File: src/rtl/mem_io_pkg.sv
// Shared types for the memory/IO fabric: target ids, wait-FSM states and
// default address-map constants.
package mem_io_pkg;

    localparam int          RAM_AW_DEF  = 11;
    localparam logic [15:0] IO_BASE_DEF = 16'h1000;

    typedef enum logic [1:0] {
        TGT_NONE = 2'd0,
        TGT_RAM  = 2'd1,
        TGT_SLOT = 2'd2
    } tgt_kind_e;

    typedef struct packed {
        tgt_kind_e  kind;
        logic [3:0] slot;
    } tgt_id_t;

    typedef enum logic {
        ST_IDLE = 1'b0,
        ST_WAIT = 1'b1
    } wait_state_e;

    localparam tgt_id_t TGT_ID_NONE = '{kind: TGT_NONE, slot: 4'd0};

endpackage

File: src/rtl/mem_io_decode.sv
// Combinational address decode: RAM window, per-slot IO windows, unmapped.
module mem_io_decode
    import mem_io_pkg::*;
#(
    parameter int          N_SLOTS = 4,
    parameter int          RAM_AW  = RAM_AW_DEF,
    parameter logic [15:0] IO_BASE = IO_BASE_DEF,
    parameter int          SLOT_AW = 4
) (
    input  logic [15:0]        i_address,
    output logic               o_ram_hit,
    output logic [N_SLOTS-1:0] o_slot_hit,
    output logic               o_unmapped
);

    logic [16:0] w_off;
    logic        w_in_page;
    logic        w_ram_hit;

    // 17-bit compare keeps RAM_AW=16 meaningful (whole space is RAM).
    assign w_ram_hit = ({1'b0, i_address} < (17'd1 << RAM_AW));
    assign w_off     = {1'b0, i_address} - {1'b0, IO_BASE};
    assign w_in_page = (i_address >= IO_BASE) && (w_off < 17'd256);

    // RAM wins any overlap so at most one target is ever selected.
    for (genvar k = 0; k < N_SLOTS; k++) begin : g_slot
        assign o_slot_hit[k] = w_in_page && !w_ram_hit &&
                               ((w_off >> SLOT_AW) == 17'(k));
    end

    assign o_ram_hit  = w_ram_hit;
    assign o_unmapped = !w_ram_hit && !(|o_slot_hit);

endmodule

File: src/rtl/mem_io_fabric.sv
// CPU data-bus fabric: RAM with optional wait states, N_SLOTS IO slots,
// 1-cycle read mux. Fault capture is built only with MEM_IO_FABRIC_FAULT_EN.
module mem_io_fabric
    import mem_io_pkg::*;
#(
    parameter int          N_SLOTS  = 4,
    parameter int          RAM_AW   = RAM_AW_DEF,
    parameter logic [15:0] IO_BASE  = IO_BASE_DEF,
    parameter int          SLOT_AW  = 4,
    parameter int          RAM_WAIT = 0
) (
    input  logic                   clk,
    input  logic                   rst_n,
    input  logic [15:0]            address,
    input  logic                   w_en,
    input  logic                   r_en,
    output logic [7:0]             dout,
    output logic                   ready,
    output logic                   ram_w_en,
    output logic                   ram_r_en,
    output logic [RAM_AW-1:0]      ram_addr,
    input  logic [7:0]             ram_dout,
    output logic [N_SLOTS-1:0]     io_w_en,
    output logic [N_SLOTS-1:0]     io_r_en,
    output logic [7:0]             io_addr,
    input  logic [8*N_SLOTS-1:0]   io_dout,
    output logic                   fault_flag,
    input  logic                   fault_flag_clr,
    output logic [15:0]            fault_addr,
    output logic                   fault_wr
);

    logic               w_ram_hit;
    logic [N_SLOTS-1:0] w_slot_hit;
    logic               w_unmapped;
    logic               w_req;
    logic               w_ready;
    wait_state_e        r_state;
    wait_state_e        w_state_nxt;
    logic [2:0]         r_cnt;
    logic [2:0]         w_cnt_nxt;
    tgt_id_t            w_tgt;
    tgt_id_t            r_rsel;
    logic [3:0]         w_slot_idx;
    logic [7:0]         w_dout;

    mem_io_decode #(
        .N_SLOTS (N_SLOTS),
        .RAM_AW  (RAM_AW),
        .IO_BASE (IO_BASE),
        .SLOT_AW (SLOT_AW)
    ) u_decode (
        .i_address  (address),
        .o_ram_hit  (w_ram_hit),
        .o_slot_hit (w_slot_hit),
        .o_unmapped (w_unmapped)
    );

    assign w_req    = w_en | r_en;
    assign ram_addr = address[RAM_AW-1:0];
    assign io_addr  = address[7:0];

    // Wait-state FSM register.
    always_ff @(posedge clk) begin
        if (!rst_n) begin
            r_state <= ST_IDLE;
            r_cnt   <= 3'd0;
        end else begin
            r_state <= w_state_nxt;
            r_cnt   <= w_cnt_nxt;
        end
    end

    // Wait-state FSM next state and ready; only RAM accesses ever stall.
    always_comb begin
        w_state_nxt = r_state;
        w_cnt_nxt   = r_cnt;
        w_ready     = 1'b1;
        if (RAM_WAIT == 0) begin
            w_state_nxt = ST_IDLE;
            w_cnt_nxt   = 3'd0;
        end else begin
            case (r_state)
                ST_IDLE: begin
                    if (w_req && w_ram_hit) begin
                        w_ready     = 1'b0;
                        w_state_nxt = ST_WAIT;
                        w_cnt_nxt   = 3'(RAM_WAIT - 1);
                    end else begin
                        w_ready     = 1'b1;
                    end
                end
                ST_WAIT: begin
                    if (!w_req) begin
                        w_ready     = 1'b0;
                        w_state_nxt = ST_IDLE;
                        w_cnt_nxt   = 3'd0;
                    end else if (r_cnt != 3'd0) begin
                        w_ready     = 1'b0;
                        w_cnt_nxt   = r_cnt - 3'd1;
                    end else begin
                        w_ready     = 1'b1;
                        w_state_nxt = ST_IDLE;
                    end
                end
                default: begin
                    w_ready     = 1'b1;
                    w_state_nxt = ST_IDLE;
                    w_cnt_nxt   = 3'd0;
                end
            endcase
        end
    end

    assign ready    = w_ready;
    assign ram_r_en = r_en & w_ram_hit & w_ready;
    assign ram_w_en = w_en & w_ram_hit & w_ready;
    assign io_r_en  = {N_SLOTS{r_en & w_ready}} & w_slot_hit;
    assign io_w_en  = {N_SLOTS{w_en & w_ready}} & w_slot_hit;

    // Encode the decoded target into a read-select id.
    always_comb begin
        w_slot_idx = 4'd0;
        for (int k = 0; k < N_SLOTS; k++) begin
            w_slot_idx = w_slot_idx | (w_slot_hit[k] ? 4'(k) : 4'd0);
        end
        w_tgt.slot = w_slot_idx;
        w_tgt.kind = w_ram_hit ? TGT_RAM : ((|w_slot_hit) ? TGT_SLOT : TGT_NONE);
    end

    // Read-select register: remembers which source answers next cycle.
    always_ff @(posedge clk) begin
        if (!rst_n) begin
            r_rsel <= TGT_ID_NONE;
        end else if (w_ready && r_en) begin
            r_rsel <= w_tgt;
        end else begin
            r_rsel <= TGT_ID_NONE;
        end
    end

    // Read-data mux driven by the registered select.
    always_comb begin
        w_dout = 8'h00;
        case (r_rsel.kind)
            TGT_RAM: w_dout = ram_dout;
            TGT_SLOT: begin
                for (int k = 0; k < N_SLOTS; k++) begin
                    w_dout = w_dout | ((r_rsel.slot == 4'(k)) ? io_dout[8*k +: 8] : 8'h00);
                end
            end
            default: w_dout = 8'h00;
        endcase
    end

    assign dout = w_dout;

`ifdef MEM_IO_FABRIC_FAULT_EN
    logic        r_fault_flag;
    logic [15:0] r_fault_addr;
    logic        r_fault_wr;
    logic        w_fault_req;
    logic        w_capture;

    // A fresh fault in the same cycle as a clear re-arms the capture.
    assign w_fault_req = w_unmapped & w_req & w_ready;
    assign w_capture   = w_fault_req & (~r_fault_flag | fault_flag_clr);

    // Fault capture registers.
    always_ff @(posedge clk) begin
        if (!rst_n) begin
            r_fault_flag <= 1'b0;
            r_fault_addr <= 16'h0000;
            r_fault_wr   <= 1'b0;
        end else begin
            r_fault_flag <= w_fault_req ? 1'b1 : (fault_flag_clr ? 1'b0 : r_fault_flag);
            r_fault_addr <= w_capture ? address : r_fault_addr;
            r_fault_wr   <= w_capture ? w_en : r_fault_wr;
        end
    end

    assign fault_flag = r_fault_flag;
    assign fault_addr = r_fault_addr;
    assign fault_wr   = r_fault_wr;
`else
    logic w_unused_fault;

    assign w_unused_fault = fault_flag_clr ^ w_unmapped;
    assign fault_flag     = 1'b0;
    assign fault_addr     = 16'h0000;
    assign fault_wr       = 1'b0;
`endif

endmodule

File: config.mk
export PLATFORM = ihp-sg13g2
export DESIGN_NAME = mem_io_fabric
export DESIGN_NICKNAME = d
export VERILOG_FILES = /design/src/rtl/mem_io_pkg.sv /design/src/rtl/mem_io_decode.sv /design/src/rtl/mem_io_fabric.sv
export SDC_FILE = /design/constraint.sdc
export NUM_CORES = 1
export LEC_CHECK = 0
export BUFFER_PORTS_ARGS = -buffer_cell sg13g2_buf_1
export CAP_MARGIN = 10
export CORE_MARGIN = 25
export CORE_UTILIZATION = 24
export CTS_CLUSTER_SIZE = 8
export DETAILED_ROUTE_END_ITERATION = 8
export GPL_ROUTABILITY_DRIVEN = 0
export PLACE_DENSITY_LB_ADDON = 0.15
export SKIP_LAST_GASP = 1
export SLEW_MARGIN = 10
export SYNTH_ARGS = -nofsm -noshare
export SYNTH_HDL_FRONTEND = slang
export SYNTH_SLANG_ARGS = --single-unit
File: constraint.sdc
create_clock -name clk -period 1.9 [get_ports clk]
set_input_delay 0.19 -clock clk [delete_from_list [all_inputs] [get_ports clk]]
set_output_delay 0.19 -clock clk [all_outputs]
set_load 0.03 [all_outputs]
; Word-level counts from Yosys, hierarchy flattened
; Cells that the tools add are included.
; Widths: inputs -> output; s select.
[totals]
register_bits = 6
latchBits = 0
ram_bits = 0
romBits = 0
inputBits = 61
out_inout_bits = 56
wordCells = 48
n_memories = 0
[classes]
addsub = 1
multipliers = 0
n_div = 0
magnitude_cmp = 3
n_eq_ne = 8
shift = 0
n_mux = 10
n_bitwise = 11
reduce_logical = 12
[ops]
columns = operator, n
row1 = $mux 8, 4
row2 = $eq 13x2->1 const B, 2
row3 = $or 8x8->8, 3
row4 = $logic_not 17->1, 1
row5 = $lt 17x9->1 const B, 1
row6 = $sub 16x13->17 const B, 1
row7 = $ge 16x13->1 const B, 1
row8 = $lt 16x12->1 const B, 1
row9 = $pmux 8 s2, 1
row10 = $eq 13x1->1 const B, 1
row11 = $and 4x4->4, 2
row12 = $eq 4x2->1 const B, 2
row13 = $logic_and 1x1->1, 6
row14 = $mux 2, 3
row15 = $eq 4x1->1 const B, 1
row16 = $logic_not 4->1, 1
row17 = $reduce_or 4->1, 1
row18 = $reduce_or 3->1, 1
row19 = $and 1x1->1, 2
row20 = $eq 2x1->1 const B, 1
row21 = $eq 2x2->1 const B, 1
row22 = $mux 1, 2
row23 = $not 1->1, 2
row24 = $or 1x2->2, 1
row25 = 3 further kinds, 3

; Depth between registers and ports, before layout
; Gate-level depths: netlist of run 1.
[logic_depth]
depth_word = 8
depth_mapped = 4
depth_no_buf = 3

; Modules after synthesis
; From an unflattened synthesis of run 1, not the netlist that was laid out.
[unflattened]
hier_cells = 105
hier_area_um2 = 1353.2
[by_module_without_submodules]
columns = module, n_inst, cells_per_inst, area_each_um2, seq_area_each_um2
row1 = mem_io_fabric, 1, 90, 1199.0, 196.0
row2 = mem_io_decode, 1, 15, 154.2, 0.0

; Least setup slack after synthesis of run 1
; No wires, ideal clock.
[synth_timing]
kind = input-to-output
start = in address[14]
end = out io_r_en[0]
t_arrival_ns = 0.886
required_ns = 1.710
slack_ns = 0.824
path_stages = 4
path_buffers = 1
cell_sequence = nor4_2 nand4_1 buf_4 nor3_1
[synth_via]
elab_chain_cells = 6
elab_cells_between_ends = 10
classes_between = add/sub: 1 / order compare: 3 / bitwise: 1 / reduce/logical: 5
[synth_rtl]
columns = item, line_no
row1 = start: declaration, mem_io_fabric.sv:14  ; input logic [15:0] address,
row2 = $sub 16x13->17, mem_io_decode.sv:22  ; assign w_off = {1'b0, i_address} - {1'b0, IO_BASE};
row3 = $lt 17x9->1, mem_io_decode.sv:23  ; assign w_in_page = (i_address >= IO_BASE) && (w_off < 17'd256);
row4 = $logic_and 1x1->1, mem_io_decode.sv:23
row5 = $logic_and 1x1->1, mem_io_decode.sv:27  ; assign o_slot_hit[k] = w_in_page && !w_ram_hit &&
row6 = $logic_and 1x1->1 (*), mem_io_decode.sv:27
row7 = $and 4x4->4 (*), mem_io_fabric.sv:118  ; assign io_r_en = {N_SLOTS{r_en & w_ready}} & w_slot_hit;
row8 = end: declaration, mem_io_fabric.sv:24  ; output logic [N_SLOTS-1:0] io_r_en,
; Every way passes the cells marked *; elsewhere a longest branch is shown, timed or not.

; Worst setup path in the final report of run 1
[layout_timing]
start = reg r_rsel[1] (netlist bit)
end = out dout[3]
[layout_via]
elab_chain_cells = 6
elab_cells_between_ends = 12
classes_between = eq/ne: 3 / mux: 5 / bitwise: 3 / reduce/logical: 1
[layout_rtl]
columns = item, line_no
row1 = start: declaration, mem_io_fabric.sv:43  ; tgt_id_t r_rsel;
row2 = start signal: assignment, mem_io_fabric.sv:136  ; r_rsel <= w_tgt;
row3 = $eq 4x1->1 / $logic_not 4->1 (equally long branches), mem_io_fabric.sv:149  ; w_dout = w_dout | ((r_rsel.slot == 4'(k)) ? io_dout[8*k +: 8] : 8'h00);
row4 = $mux 8, mem_io_fabric.sv:149
row5 = $or 8x8->8 (2 in series), mem_io_fabric.sv:149
row6 = $or 8x8->8 (*), mem_io_fabric.sv:149
row7 = $pmux 8 s2 (*), mem_io_fabric.sv:145  ; case (r_rsel.kind)
row8 = end: declaration, mem_io_fabric.sv:17  ; output logic [7:0] dout,
; Marked as above.

==> results of run 1 <==
==> cells in the mapped netlist <==
| cell | count | area share, % |
|---|---|---|
| tielo | 1 | 0.58 |
| nor2b_1 | 3 | 2.2 |
| inv_1 | 13 | 5.7 |
| nor4_2 | 2 | 3.5 |
| a22oi_1 | 8 | 6.9 |
| mux4_1 | 8 | 24 |
| and2_1 | 1 | 0.72 |
| nor2_1 | 7 | 4.1 |
| nor3_1 | 4 | 2.9 |
| dfrbpq_1 | 4 | 16 |
| or4_2 | 1 | 1.3 |
| nor3_2 | 2 | 2.6 |
| buf_4 | 3 | 3.5 |
| tiehi | 1 | 0.58 |
| nand4_1 | 2 | 1.7 |
| buf_1 | 38 | 22 |
| nand2_1 | 3 | 1.7 |
==> power by group through the flow <==
stage,Sequential (mW),Combinational (mW),Clock [mW]
after floorplan,0.115,0.0717,0
after global placement,0.115,0.0849,0
after detailed placement,0.115,0.0867,0
after CTS,0.114,0.0870,0.0803
after global routing,0.114,0.0968,0.0869
final,0.114,0.0889,0.0786
==> layer usage <==
| metal | vias to the layer above | global-route usage (%) | share of wire, % |
|---|---|---|---|
| Metal1 | 427 | - | - |
| Metal2 | 351 | 9.78 | 46 |
| Metal3 | 2 | 8.23 | 54 |
| Metal4 | 0 | 0 | 0.077 |
| Metal5 | - | 0 | 0 |
==> path summary, 6_finish.rpt <==
path	endpoint	startpoint	slack, ps	cells past startpoint
worst max-delay path	dout[3]	r_rsel[1]	610	4
worst min-delay path	r_rsel[4]	rst_n	190	2
==> stage by stage <==
step	hold WS (ps)	std cells
floorplan	277	122
CTS	192	168
detailed placement	353	165
global route	203	168
global placement	353	165
finish	192	168
==> cell families (layout without fill, tap and decap cells) <==
family | count (synthesis) | count (layout) | share of synthesized area [%]
AND/OR/NAND/NOR | 25 | 25 | 20.7
multiplexers | 8 | 8 | 24.4
other | 2 | 23 | 1.16
buffers and inverters | 54 | 100 | 31.2
AO/OA/AOI/OAI | 8 | 8 | 6.93
flip-flops | 4 | 4 | 15.7
==> area by class of cell <==
class,count,area [µm²]
clock buffers,3,43.5
fillers,350,3130
inverters,13,70.8
multi-input cells,41,651
flip-flops and latches,4,196
tie cells,23,167
repair buffers,84,610
==> cell usage in the layout (no fill, tap or decap), types with 3 or more instances in the layout <==
cell type   n
nand2_1     3
mux4_1      8
inv_1      13
nor2b_1     3
buf_1      84
nor2_1      7
nor3_1      4
dfrbpq_1    4
tiehi       5
buf_4       3
a22oi_1     8
tielo      18
==> impl_metrics.ini, run 1 <==
[finish]
drive_above_1_share_pct = 4.76
largest_reg_flops = 4
diodes = 0
regMostFlops = r_rsel
syn_to_final_growth_pct = 38.8
reg.largest.list = r_rsel x4
layout.nets = 231
utilization_pct = 35.7
fin_area_um2 = 1740

[place]
place_ws_ps = 604
hpwl_um = 4870
portBuffers = 84
placed_cell_area_um2 = 1690

[global_routing]
antenna_found_initial = 0
overflow = 0
grt_use_total_pct = 4.47
grt_first_pass_wirelength_um = 6880
grt_pass1_vias = 892
grt_max_degree = 9

[power_and_ir_drop]
p_total_mw = 0.282
vdd_ir_drop_max_mv = 0.588
p_clk_share_pct = 27.9
p_int_mw = 0.201
combinationalPowerShare_pct = 31.6
cellLeakagePower_nw = 195
switchingPower_mw = 0.0806
p_per_area_nw_per_um2 = 162
switching_share_pct = 28.6
power_frac_seq_pct = 40.6

[routing]
first_pass_iters = 3
drt_iter0_drc = 19
via_count = 780
drc = 0
wl_metal2_um = 2390
ant_nets = 0
metal4_length_um = 4
vias_per_cell = 4.64
wl_per_cell_um = 30.8
drt-total-wl_um = 5180
wl_metal3_um = 2790

[floorplan]
chipHeight_um = 122
core-area_um2 = 4870
die_w_um = 122
nWellTaps = 0
ios = 117
rows = 18
start_util_pct = 25.7
die-area_um2 = 14900

[critical_path]
cp.required_ps = 1710
endpoint_kind = output port
slowest_stage = dfrbpq_1
cp_max_fo = 8
critical_path_class = reg -> out
path_cells = mux4_1 -> a22oi_1 -> inv_1 -> buf_1
worst_ep_arrival_time_ps = 1100
critical-path-top-delay-family = flip-flops
crit_path_start_kind = flop
slowest_delay_ps = 370
critPathBufInv = 2

[cts]
ctsHoldBuffers = 0
cts_root_buf = buf_4
cts_resized = 0
cts_htree_levels = 1
numCtsBuffers = 3
path_clk_slew_ps = 30
clk_path_buf_depth = 2
cts_tree = built
cts_sinks = 4
postCtsSetupBuffers = 0

[timing]
worst_pin_slew_ps = 355
fmax_ghz = 0.775
period_minus_slack_ps = 1290
rsz0062_at_grt = no
setup_violations = 0
hold_viol = 0
maxSlewHeadroom_pct = 85.9
drv_fanout = 0
finalCritPeriodShare_pct = 67.9
fin_tns_setup_ps = 0
maxSlewViolCount = 0
fin_ws_ps = 610

[yosys]
yosys_warnings = 1
synth_area_um2 = 1250
ys_ff_latch = 4
postSynthAreaPerCell_um2 = 12.4
synth_cells = 101
synth_seq_area_share_pct = 15.7
ys_types = 17

[worst_hold_path]
hp-class = in -> reg

[outcome]
outcome = complete, no violations

[job]
maxCapViolCount = 0
(Power assumes the default switching activity.)
==> run 2: changes to the inputs <==
==> constraint.sdc (replaced) <==
create_clock -name clk -period 1.05 [get_ports clk]
set_input_delay 0.105 -clock clk [delete_from_list [all_inputs] [get_ports clk]]
set_output_delay 0.105 -clock clk [all_outputs]
set_load 0.03 [all_outputs]
==> run 2 against run 1 <==
  * Final cell count rose by 4.8%
  * Sequential share of layout area fell by 0.55 points
  * Clock power rose by 79%
  * Non-clock buffer count rose by 8
==> impl_metrics.ini, run 2 (synthesis gave the netlist of run 1 again) <==
[floorplan]
start_util_pct = 25.7
core-area_um2 = 4870
rows = 18
die_w_um = 122
nWellTaps = 0
die-area_um2 = 14900
chipHeight_um = 122
ios = 117

[cts]
cts_sinks = 4
numCtsBuffers = 3
ctsHoldBuffers = 0
cts_root_buf = buf_4
path_clk_slew_ps = 30
cts_tree = built
clk_path_buf_depth = 2
cts_htree_levels = 1

[critical_path]
cp_max_fo = 5
path_cells = mux4_1 -> a22oi_1 -> inv_1 -> buf_1
critical-path-top-delay-family = multiplexers
critical_path_class = reg -> out
slowest_stage = mux4_1
cp.required_ps = 940
critPathBufInv = 2
worst_ep_arrival_time_ps = 900
crit_path_start_kind = flop
endpoint_kind = output port
slowest_delay_ps = 250

[finish]
regMostFlops = r_rsel
drive_above_1_share_pct = 11.4
final_cell_mix = 81 x buf_1, 18 x tielo, 13 x inv_1
final_common_cell = buf_1
reg.largest.list = r_rsel x4
fin_cells = 176
layout.nets = 239
syn_to_final_growth_pct = 47.2
diodes = 0
largest_reg_flops = 4

[place]
hpwl_um = 4830
portBuffers = 84
place_ws_ps = 9.22
place_inst = 171

[routing]
metal4_length_um = 0
drt_iter0_drc = 28
drc = 0
wl_metal2_um = 2450
via_count = 792
wl_metal3_um = 2800
top_layer_used = Metal3
wl_per_cell_um = 29.8
drt-total-wl_um = 5250
first_pass_iters = 4
ant_nets = 0
vias_per_cell = 4.50

[global_routing]
grt_first_pass_wirelength_um = 6770
grt_pass1_vias = 895
antenna_found_initial = 0
overflow = 0
grt_max_degree = 9
grt_use_total_pct = 4.41

[timing]
fin_tns_setup_ps = 0
drv_fanout = 0
hold_viol = 0
setup_violations = 0
fmax_ghz = 0.999
worst_pin_slew_ps = 159
maxSlewHeadroom_pct = 93.7
whs_ps = 108
fin_ws_ps = 49.5
rsz0062_at_grt = no
maxSlewViolCount = 0
finalCritPeriodShare_pct = 95.3
period_minus_slack_ps = 1000

[power_and_ir_drop]
cellLeakagePower_nw = 193
vdd_ir_drop_max_mv = 1.13
p_per_area_nw_per_um2 = 277

[outcome]
outcome = complete, no violations

[job]
maxCapViolCount = 0

[worst_hold_path]
hp-class = in -> reg
run 2: cell types whose count changed in the layout (fill, tap and decap cells not counted):
cell	previous run	this run
buf_4	3	5
buf_2	0	8
dfrbpq_2	0	1
buf_1	84	81
dfrbpq_1	4	3
buf_8	0	1
run 2: per-stage QoR:
stage                     utilization (%)  power, mW  instance area, µm²
final                                37.9      0.510                1840
after global routing                 37.9      0.535                1840
after CTS                            37.2      0.510                1810
after detailed placement             35.9      0.365                1750
after global placement               35.9      0.363                1750
after floorplan                         -      0.338                1400
run 2: timing repair:
item,in CTS,in global routing
hold endpoints to repair,0,0
setup buffers,0,2
endpoints found under the setup margin,8,12
pin swaps,0,1
gates cloned,0,0
gates resized for setup,7,4
run 2: cell type report:
type                    count  area (µm²)
clock buffers               3        43.5
inverters                  13        70.8
tie cells                  23         167
flip-flops and latches      4         198
repair buffers             92         713
fillers                   337        3020
multi-input cells          41         651
run 2: per-layer routing:
layer   GRT usage [%]  vias up
Metal1              -      443
Metal2           9.56      349
Metal3           8.20        0
Metal4              0        0
Metal5              0        -
run 2: worst paths after layout:
kind / startpoint / endpoint / slack (ps) / depth (start not counted)
setup / recovery: r_rsel[0] / dout[2] / 50 / 4
hold / removal: rst_n / r_rsel[4] / 110 / 2
run 2: report_power, final:
part	internal, mW	total (mW)	switching [mW]
clock	0.103	0.141	0.0377
sequential	0.207	0.207	0.0000644
combinational	0.0538	0.162	0.108
==> run 3: changes to the inputs <==
--- a/config.mk
+++ b/config.mk
@@ -13,6 +13,7 @@
 export DETAILED_ROUTE_END_ITERATION = 8
 export GPL_ROUTABILITY_DRIVEN = 0
 export PLACE_DENSITY_LB_ADDON = 0.15
+export SETUP_SLACK_MARGIN = 0.1
 export SKIP_LAST_GASP = 1
 export SLEW_MARGIN = 10
 export SYNTH_ARGS = -nofsm -noshare
==> run 3 against run 2 <==
  * Global-route usage up 0.091 points
  * Fmax up 0.84%
  * Non-clock buffer count up 1
  * Via count up 1.4%
  * Die area unchanged
  * Power up 0.51%
  * Count of clock-buffer cells in the layout unchanged
  * Critical endpoint is now dout[6]
  * Largest cell class unchanged
==> impl_metrics.ini, run 3 (synthesis gave the netlist of run 1 again) <==
[critical_path]
cp_max_fo = 7
worst_ep_arrival_time_ps = 890
crit_path_start_kind = flop
cp.required_ps = 940
slowest_delay_ps = 230
critical_path_class = reg -> out
critPathBufInv = 3
endpoint_kind = output port
path_cells = buf_8 -> mux4_1 -> a22oi_1 -> inv_1 -> buf_2
slowest_stage = mux4_1
critical-path-top-delay-family = buffers and inverters
cp.depth = 5

[floorplan]
nWellTaps = 0
ios = 117
rows = 18
die_w_um = 122
start_util_pct = 25.7
chipHeight_um = 122
core-area_um2 = 4870
die-area_um2 = 14900

[timing]
fmax_ghz = 1.01
worst_pin_slew_ps = 155
setup_violations = 0
period_minus_slack_ps = 992
drv_fanout = 0
maxSlewViolCount = 0
whs_ps = 108
finalCritPeriodShare_pct = 94.5
maxSlewHeadroom_pct = 93.8
hold_viol = 0
rsz0062_at_grt = yes

[global_routing]
grt_first_pass_wirelength_um = 6910
grt_use_total_pct = 4.50
antenna_found_initial = 0
grt_pass1_vias = 910
grt_max_degree = 9
overflow = 0

[cts]
ctsHoldBuffers = 0
path_clk_slew_ps = 30
clk_path_buf_depth = 2
cts_tree = built
cts_htree_levels = 1
cts_sinks = 4
numCtsBuffers = 3
cts_root_buf = buf_4

[place]
place_inst = 171
hpwl_um = 4830
portBuffers = 84

[finish]
regMostFlops = r_rsel
largest_reg_flops = 4
layout.nets = 240
drive_above_1_share_pct = 22.0
syn_to_final_growth_pct = 59.3
diodes = 0
reg.largest.list = r_rsel x4
final_cell_mix = 70 x buf_1, 18 x tielo, 14 x buf_4
final_common_cell = buf_1
fin_cells = 177

[routing]
drc = 0
drt-total-wl_um = 5390
metal4_length_um = 0
first_pass_iters = 4
ant_nets = 0
wl_per_cell_um = 30.4
wl_metal3_um = 2820
via_count = 803
vias_per_cell = 4.54
wl_metal2_um = 2570
drt_iter0_drc = 13

[power_and_ir_drop]
p_per_area_nw_per_um2 = 257
vdd_ir_drop_max_mv = 1.13
cellLeakagePower_nw = 187

[worst_hold_path]
hold-path-cell-count = 2
hp-class = in -> reg

[job]
maxCapViolCount = 0

[outcome]
outcome = complete, no violations
-- run 3: power breakdown --
group	internal, mW	switching (mW)
clock network	0.103	0.0377
registers	0.207	0.0000654
logic	0.0542	0.110
total	0.365	0.148
-- run 3: final timing paths --
path | start | end | slack (ps)
max | r_rsel[1] | dout[6] | 60
min | rst_n | r_rsel[4] | 110
-- run 3: timing repair --
action,in CTS,in global routing
resized for setup,16,28
setup endpoints to repair,12,16
endpoints found under the hold margin,0,0
setup buffers,3,0
cloned,0,0
pin swaps,1,3
-- run 3: metrics by stage --
step / worst slack (ps) / setup TNS, ps / instance area (µm²) / util (%) / total power, mW
after floorplan: 144 / 0 / 1400 / - / 0.338
after global placement: 28.9 / 0 / 1750 / 35.9 / 0.363
after detailed placement: 9.22 / 0 / 1750 / 35.9 / 0.365
after CTS: 44.3 / 0 / 1880 / 38.6 / 0.510
after global routing: -0.0911 / -0.0911 / 1990 / 41.0 / 0.538
final: 57.8 / 0 / 1990 / 41.0 / 0.513
-- run 3: cell type report --
type | instances | area (µm²)
tie | 23 | 167
inverter | 13 | 70.8
timing repair buffer | 93 | 835
multi-input combinational | 41 | 680
sequential | 4 | 198
fill | 334 | 2870
clock buffer | 3 | 43.5
-- run 3: per-layer routing --
metal   vias to the layer above  GRT usage, %
Metal1                      445             -
Metal2                      356          9.94
Metal3                        2          8.23
Metal4                        0             0
Metal5                        -             0
